==> src/rtl/fft_frame_loader.sv <==
// Ping-pong frame buffer that collects a stream of complex samples into full FFT frames.
// Optional build macro FFT_LOADER_PRESCALE_EN: store components arithmetically shifted right by POINT_FFT_POW2.
module fft_frame_loader #(
    parameter int POINT_FFT_POW2 = 4,
    parameter int FRAC_BITS      = 15,
    parameter int POINT_FFT      = 1 << POINT_FFT_POW2
) (
    input  logic                          clk_i,
    input  logic                          rst_ni,
    input  logic                          s_valid_i,
    output logic                          s_ready_o,
    input  logic signed [1:0][FRAC_BITS:0] s_data_i,
    input  logic                          s_last_i,
    output logic                          frame_valid_o,
    input  logic                          frame_ready_i,
    output logic signed [1:0][FRAC_BITS:0] frame_o [POINT_FFT],
    output logic                          err_o
);
    localparam logic [POINT_FFT_POW2-1:0] LAST_IDX = POINT_FFT_POW2'(POINT_FFT - 1);

    logic signed [1:0][FRAC_BITS:0] mem [2][POINT_FFT];
    logic signed [1:0][FRAC_BITS:0] wdata;

    logic [1:0]                full_q;
    logic                      wptr_q, rptr_q, run_q, err_q;
    logic [POINT_FFT_POW2-1:0] widx_q;

    logic       accept, consume, at_end, complete, store;
    logic [1:0] set_full, clr_full;

    // run_q keeps s_ready_o low through reset and rises on the first edge after release
    assign s_ready_o     = run_q & ~full_q[wptr_q];
    assign frame_valid_o = full_q[rptr_q];
    assign err_o         = err_q;

    assign accept   = s_valid_i & s_ready_o;
    assign consume  = frame_valid_o & frame_ready_i;
    assign at_end   = (widx_q == LAST_IDX);
    assign complete = accept & at_end;
    assign store    = accept & (at_end | ~s_last_i);

    // Completion targets the write bank, consumption the read bank; they never collide
    assign set_full = {complete & wptr_q, complete & ~wptr_q};
    assign clr_full = {consume & rptr_q, consume & ~rptr_q};

`ifdef FFT_LOADER_PRESCALE_EN
    for (genvar c = 0; c < 2; c++) begin : g_scale
        assign wdata[c] = $signed(s_data_i[c]) >>> POINT_FFT_POW2;
    end
`else
    assign wdata = s_data_i;
`endif

    always_ff @(posedge clk_i or negedge rst_ni) begin
        if (!rst_ni) begin
            full_q <= '0;
            wptr_q <= 1'b0;
            rptr_q <= 1'b0;
            widx_q <= '0;
            run_q  <= 1'b0;
            err_q  <= 1'b0;
        end else begin
            run_q  <= 1'b1;
            full_q <= (full_q | set_full) & ~clr_full;
            if (complete) wptr_q <= ~wptr_q;
            if (consume)  rptr_q <= ~rptr_q;
            // an early last discards the partial frame by rewinding the index
            if (accept)   widx_q <= (at_end | s_last_i) ? '0 : widx_q + POINT_FFT_POW2'(1);
            err_q <= accept & (at_end ? ~s_last_i : s_last_i);
        end
    end

    always_ff @(posedge clk_i) begin
        if (store) mem[wptr_q][widx_q] <= wdata;
    end

    for (genvar i = 0; i < POINT_FFT; i++) begin : g_out
        assign frame_o[i] = mem[rptr_q][i];
    end

endmodule

==> config.mk <==
export PLATFORM = asap7
export DESIGN_NAME = fft_frame_loader
export DESIGN_NICKNAME = d
export VERILOG_FILES = /design/src/rtl/fft_frame_loader.sv
export SDC_FILE = /design/constraint.sdc
export NUM_CORES = 1
export LEC_CHECK = 0
export BUFFER_PORTS_ARGS = -buffer_cell BUFx4_ASAP7_75t_R
export CAP_MARGIN = 0
export CORE_UTILIZATION = 45
export CORNER = BC
export DETAILED_ROUTE_END_ITERATION = 8
export PLACE_DENSITY_LB_ADDON = 0.3
export SLEW_MARGIN = 5
export SYNTH_ARGS = -nofsm -noshare
export SYNTH_HDL_FRONTEND = slang
export SYNTH_SLANG_ARGS = --single-unit
==> constraint.sdc <==
# times in ps, capacitances in fF
create_clock -name clk_i -period 220 [get_ports clk_i]
set_input_delay 22 -clock clk_i [delete_from_list [all_inputs] [get_ports clk_i]]
set_output_delay 22 -clock clk_i [all_outputs]
set_load 2 [all_outputs]
Word-level counts from Yosys, hierarchy flattened
Memories as Yosys holds them, arrays and structs flattened.
Index checks and enable logic that the tools add are counted.
{ "classes": {"add_sub_neg": 1, "order_cmp": 4, "eq_ne": 1, "n_mux": 10, "bitwise_logic": 20, "n_reduce_logical": 1} }
{ "ops": {"columns": ["op", "count"], "rows": [
  ["two-way mux 512 bit", 1],
  ["demux 32 bit (select 4 bit)", 1],
  ["two-way mux 32 bit", 1],
  ["bitwise AND 1 bit", 10],
  ["two-way mux 1 bit", 6],
  [">= comparator 5 bit (second input constant)", 1],
  ["< comparator 5 x 1 -> 1 bit (second input constant)", 1],
  ["inverter 4 -> 5 bit", 1],
  ["adder 4 x 1 -> 4 bit (second input constant)", 1],
  ["equality test 4 bit (second input constant)", 1],
  ["< comparator 1 x 2 -> 1 bit (second input constant)", 2],
  ["two-way mux 4 bit", 1],
  ["inverter 1 bit", 4],
  ["bitwise AND 2 bit", 1],
  ["inverter 2 bit", 1],
  ["OR 1 bit", 2],
  ["OR 2 bit", 1],
  ["logical AND 1 bit", 1]
]} }
{ "totals": {"regBits": 10, "mem_bits_rw": 1024, "output_inout_bits": 515, "word_cells": 44, "n_memories": 1} }
{ "mem_list": {"columns": ["name", "depth", "width", "read_ports", "rd_ports_with_merged_regs", "wr", "line", "source"], "rows": [
  ["mem", 2, 512, 1, 0, 1, "21", "logic signed [1:0][FRAC_BITS:0] mem [2][POINT_FFT];"]
]} }

Logic depth before layout (Yosys ltp)
{ "logic_depth": {"depth_word": 9, "depth_mapped": 9, "mapped_depth_nobuf": 5} }

Least setup slack after synthesis
Ideal clock, no wire load.
{ "synth_timing": {"path_kind": "register to register", "startpoint": "register widx_q[2]", "endpoint": "memory mem[1][4] in the netlist's numbering", "setup_ps": 15.1, "arrival_ps": 201.7, "setup_slack_ps": 3.2, "stages_incl_launch_ff": 8, "n_path_buf": 3, "synth_period_minus_slack_ps": 216.8, "path_cell_list": "DFFASRHQNx1 BUFx6f OR4x2 OR4x1 BUFx6f BUFx6f NAND2x1 OA21x2"} }
{ "synth_between": {"elab_chain_len": 6, "word_cells_on_any_way": 11, "classes_between": "order compare (2); eq/ne (1); mux (4); bitwise (3); reduce/logical (1)"} }
{ "synth_lines": {"columns": ["element", "line", "source"], "rows": [
  ["from (decl)", "26", "logic [POINT_FFT_POW2-1:0] widx_q;"],
  ["from (signal assigned)", "68", "if (accept) widx_q <= (at_end | s_last_i) ? '0 : widx_q + POINT_FFT_POW2'(1);"],
  ["inverter 4 -> 5 bit (not written as such)", "74", "if (store) mem[wptr_q][widx_q] <= wdata;"],
  [">= comparator 5 bit (not written as such) / < comparator 5 x 1 -> 1 bit (equally long branches)", "74", null],
  ["logical AND 1 bit (not written as such)", "74", null],
  ["two-way mux 32 bit (not written as such)", "74", null],
  ["demux 32 bit (select 4 bit)", "74", null],
  ["two-way mux 512 bit (not written as such) *", "74", null],
  ["to (decl)", "21", null]
]} }
Mark *: on every way between the ends. The rest lies on a longest branch, timed or not.

==> flow_metrics.tcl <==
set metrics [dict create \
    rows 140 \
    combPwrFrac 0.426 \
    fin_skew_ps 6.49 \
    p_leak_nw 583 \
    synthesis.area_um2 648 \
    gp_congestion 0.566 \
    clock_latency_ps 80 \
    p_seq_frac 0.377 \
    synth_top_area_frac 0.461 \
    yosysWarnings 1 \
    worstMarginPinSlew_ps 123 \
    synth.avg_cell_area_um2 0.132 \
    hold_depth 6 \
    dpl.hpwl_mm 11.0 \
    critPathMostFrequentCell "BUFx6f" \
    rsz0062_at_grt "yes" \
    port_buffers 551 \
    start_util 0.452 \
    ys_types 29 \
    synth_area_leaders "DFFHQNx1, AO21x1, NOR2x1" \
    viasPerCell 7.63 \
    r2r_cells 8 \
    drc_errors 0 \
    cp_max_fo 27 \
    vias 45100 \
    nets 5548 \
    synth_top_cell_by_area "DFFHQNx1" \
    tritoncts "done" \
    status "complete, but fails checks" \
    final_area_um2 767 \
    diodes 0 \
    post-route-min-period_ps 301 \
    worstSetupEndpointType "output pin" \
    synth-seq-area-share 0.466 \
    cp.required_ps 198 \
    cts_made_buffers 53 \
    r2r-start "wptr_q$_DFFE_PN0P_" \
    grt_pass1_vias 39200 \
    finalHoldViolCount 0 \
    pwr-share-clk 0.196 \
    wirelength_mm 17.0 \
    worstPathCellList "BUFx6f, BUFx6f, BUFx24, AND2x4, AOI21x1, BUFx4" \
    switchingPower_w 0.00918 \
    clk_pin_slew_worst_paths_ps 17 \
    post-route-util 0.535 \
    clockRootBuffer "BUFx8" \
    wl_per_cell_um 2.87 \
    clock_path_buffers 3 \
    regToRegSetupSlack_ps -23 \
    hold_path.class "primary input to register" \
    dieArea_um2 1600 \
    worst_ep_arrival_time_ps 279 \
    critPathSlowestCell "DFFASRHQNx1" \
    chipHeight_um 40.0 \
    cts.sinks 1034 \
    gr-total-overflow 0 \
    grt_max_degree 55 \
    cts_htree_levels 2 \
    p_int_w 0.0199 \
    setup_violations 1069 \
    postRouteAntennaNets 0 \
    syn_to_final_growth_pct 18.3 \
    ys_seq_elements 1034 \
    fmax_mhz 3320 \
    ir_worst_vdd_v 0.0184 \
    swShare 0.316 \
    drtIter0Drc 762 \
    final_common_cell "DFFHQNx1" \
    pin_count 552 \
    grt_pass1_wl_mm 24.1 \
    grt_usage 0.121 \
    relSlewSlack 0.617 \
    violations "negative setup slack" \
    cp-start-kind "register" \
    core_um2 1430 \
    min_to "mem[0][267]$_DFFE_PP_" \
    max_stage_delay_ps 43 \
    final_cell_mix "DFFHQNx1, AO21x1, NOR2x1" \
    p_total_w 0.0290 \
    min-delay-start "s_data_i[11]" \
    crit_type "register to output pin" \
    place_ws_ps -8.49 \
    maxSlewViolCount 0 \
    fillCellCount 6958 \
    fin_tns_setup_ps -31728 \
    drive_gt1_frac 0.362 \
    dpl_cell_area_um2 711 \
    maxCapViolCount 0 \
    r2r-end "mem[0][168]$_DFFE_PP_" \
    min_period_over_period 1.37 \
    finalWorstSetupSlack_ps -80.8 \
    die_w_um 40.0 \
    netlist_instances 4901 \
    first_pass_iters 4 \
    power.density_nw_per_um2 37800 \
]
==> power groups by stage <==
stage / Combinational (W) / Clock, W / Sequential [W]
after detailed placement: 0.0112 / 0 / 0.0112
after global routing: 0.0128 / 0.00592 / 0.0110
after CTS: 0.0115 / 0.00573 / 0.0109
after global placement: 0.0112 / 0 / 0.0112
after floorplan: 0.00735 / 0 / 0.0111
final: 0.0124 / 0.00570 / 0.0110
==> kinds of logic (layout without fill, tap and decap cells) <==
kind of cell           after synthesis  after routing  synth area share
AND/OR/NAND/NOR                   1584           1584             0.215
AO/OA/AOI/OAI                     1583           1583             0.242
flip-flops                        1034           1034             0.466
buffers and inverters              698           1342            0.0764
other                                1             11         0.0000675
XOR/XNOR                             1              1          0.000247
==> state kept, by name, indices dropped and copies added, names as in the netlist <==
signal	count
widx_q	4
full_q	2
run_q	1
mem	1024
wptr_q	1
err_o	1
rptr_q	1
==> stage by stage <==
step,hold slack [ps],instances
finish,6.48,5906
global route,0.700,5906
CTS,0.132,5867
detailed placement,31.8,5623
global placement,31.3,5623
floorplan,5.10,4911
==> cell type report <==
cell class | count | area, um2 | share of cell area
Clock buffer | 83 | 23.4 | 0.0305
Tap cell | 351 | 10.2 | 0.0133
Sequential cell | 1034 | 302 | 0.394
Inverter | 239 | 10.5 | 0.0137
Tie cell | 11 | 0.481 | 0.000627
Clock inverter | 16 | 2.39 | 0.00312
Timing Repair Buffer | 1004 | 115 | 0.150
Multi-Input combinational cell | 3168 | 303 | 0.395
==> layer usage <==
layer  up-vias  GRT usage  wire [um]
M1       17100          -          -
M2       25100      0.280       6460
M3        2403      0.255       8510
M4         487     0.0256       1440
M5           8     0.0262        559
M6           0   0.000229          3
M7           -          0          0
==> worst max-delay path: cells and delay by family (launching register included) <==
kind,cells,cell delay [ps]
and+or+nand+nor,1,32
DFF,1,43
buffers and inverters,4,83
AOI/OAI and AO/OA,1,11
==> worst max path at each step <==
stage / endpoint / slack [ps] / cells after the start / startpoint
6_report: frame_o[35] / -81 / 6 / rptr_q$_DFFE_PN0P_
5_1_grt: frame_o[35] / -89 / 6 / rptr_q$_DFFE_PN0P_
4_1_cts: frame_o[290] / -69 / 6 / rptr_q$_DFFE_PN0P_
3_5_place_dp: mem[0][165]$_DFFE_PP_ / -8 / 8 / wptr_q$_DFFE_PN0P_
3_3_place_gp: mem[1][410]$_DFFE_PP_ / -7 / 8 / wptr_q$_DFFE_PN0P_
2_1_floorplan: mem[1][4]$_DFFE_PP_ / 3 / 7 / widx_q[2]$_DFFE_PN0P_
==> repair_timing <==
item / 4_1_cts / 5_1_grt
setup buffers: 1 / 14
pin swaps: 0 / 16
endpoints found under the hold margin: 1016 / 0
cloned: 4 / 25
gates resized for setup: 64 / 250
hold buffers: 140 / 0
setup endpoints to repair: 818 / 1421
==> Yosys cell counts <==
| cell | number |
|---|---|
| DFFHQNx1 | 1024 |
| AO21x1 | 710 |
| NOR2x1 | 580 |
| OA21x2 | 452 |
| NAND2x1 | 396 |
| AOI21x1 | 357 |
| BUFx2 | 340 |
| AND2x2 | 327 |
| INVx1 | 238 |
| AND3x1 | 145 |
| OR2x2 | 64 |
| BUFx3 | 56 |
| BUFx6f | 54 |
| OR3x1 | 41 |
| OAI21x1 | 35 |
| AO21x2 | 29 |
| AND4x1 | 15 |
| DFFASRHQNx1 | 10 |
| BUFx4f | 6 |
| OR4x1 | 6 |
| AND5x1 | 4 |
| BUFx12f | 3 |
| OR5x1 | 3 |
| AND3x4 | 1 |
| INVx2 | 1 |
| NAND2x2 | 1 |
| OR4x2 | 1 |
| TIEHIx1 | 1 |
| XNOR2x2 | 1 |
Note: power is estimated with default switching activity, not from simulation.
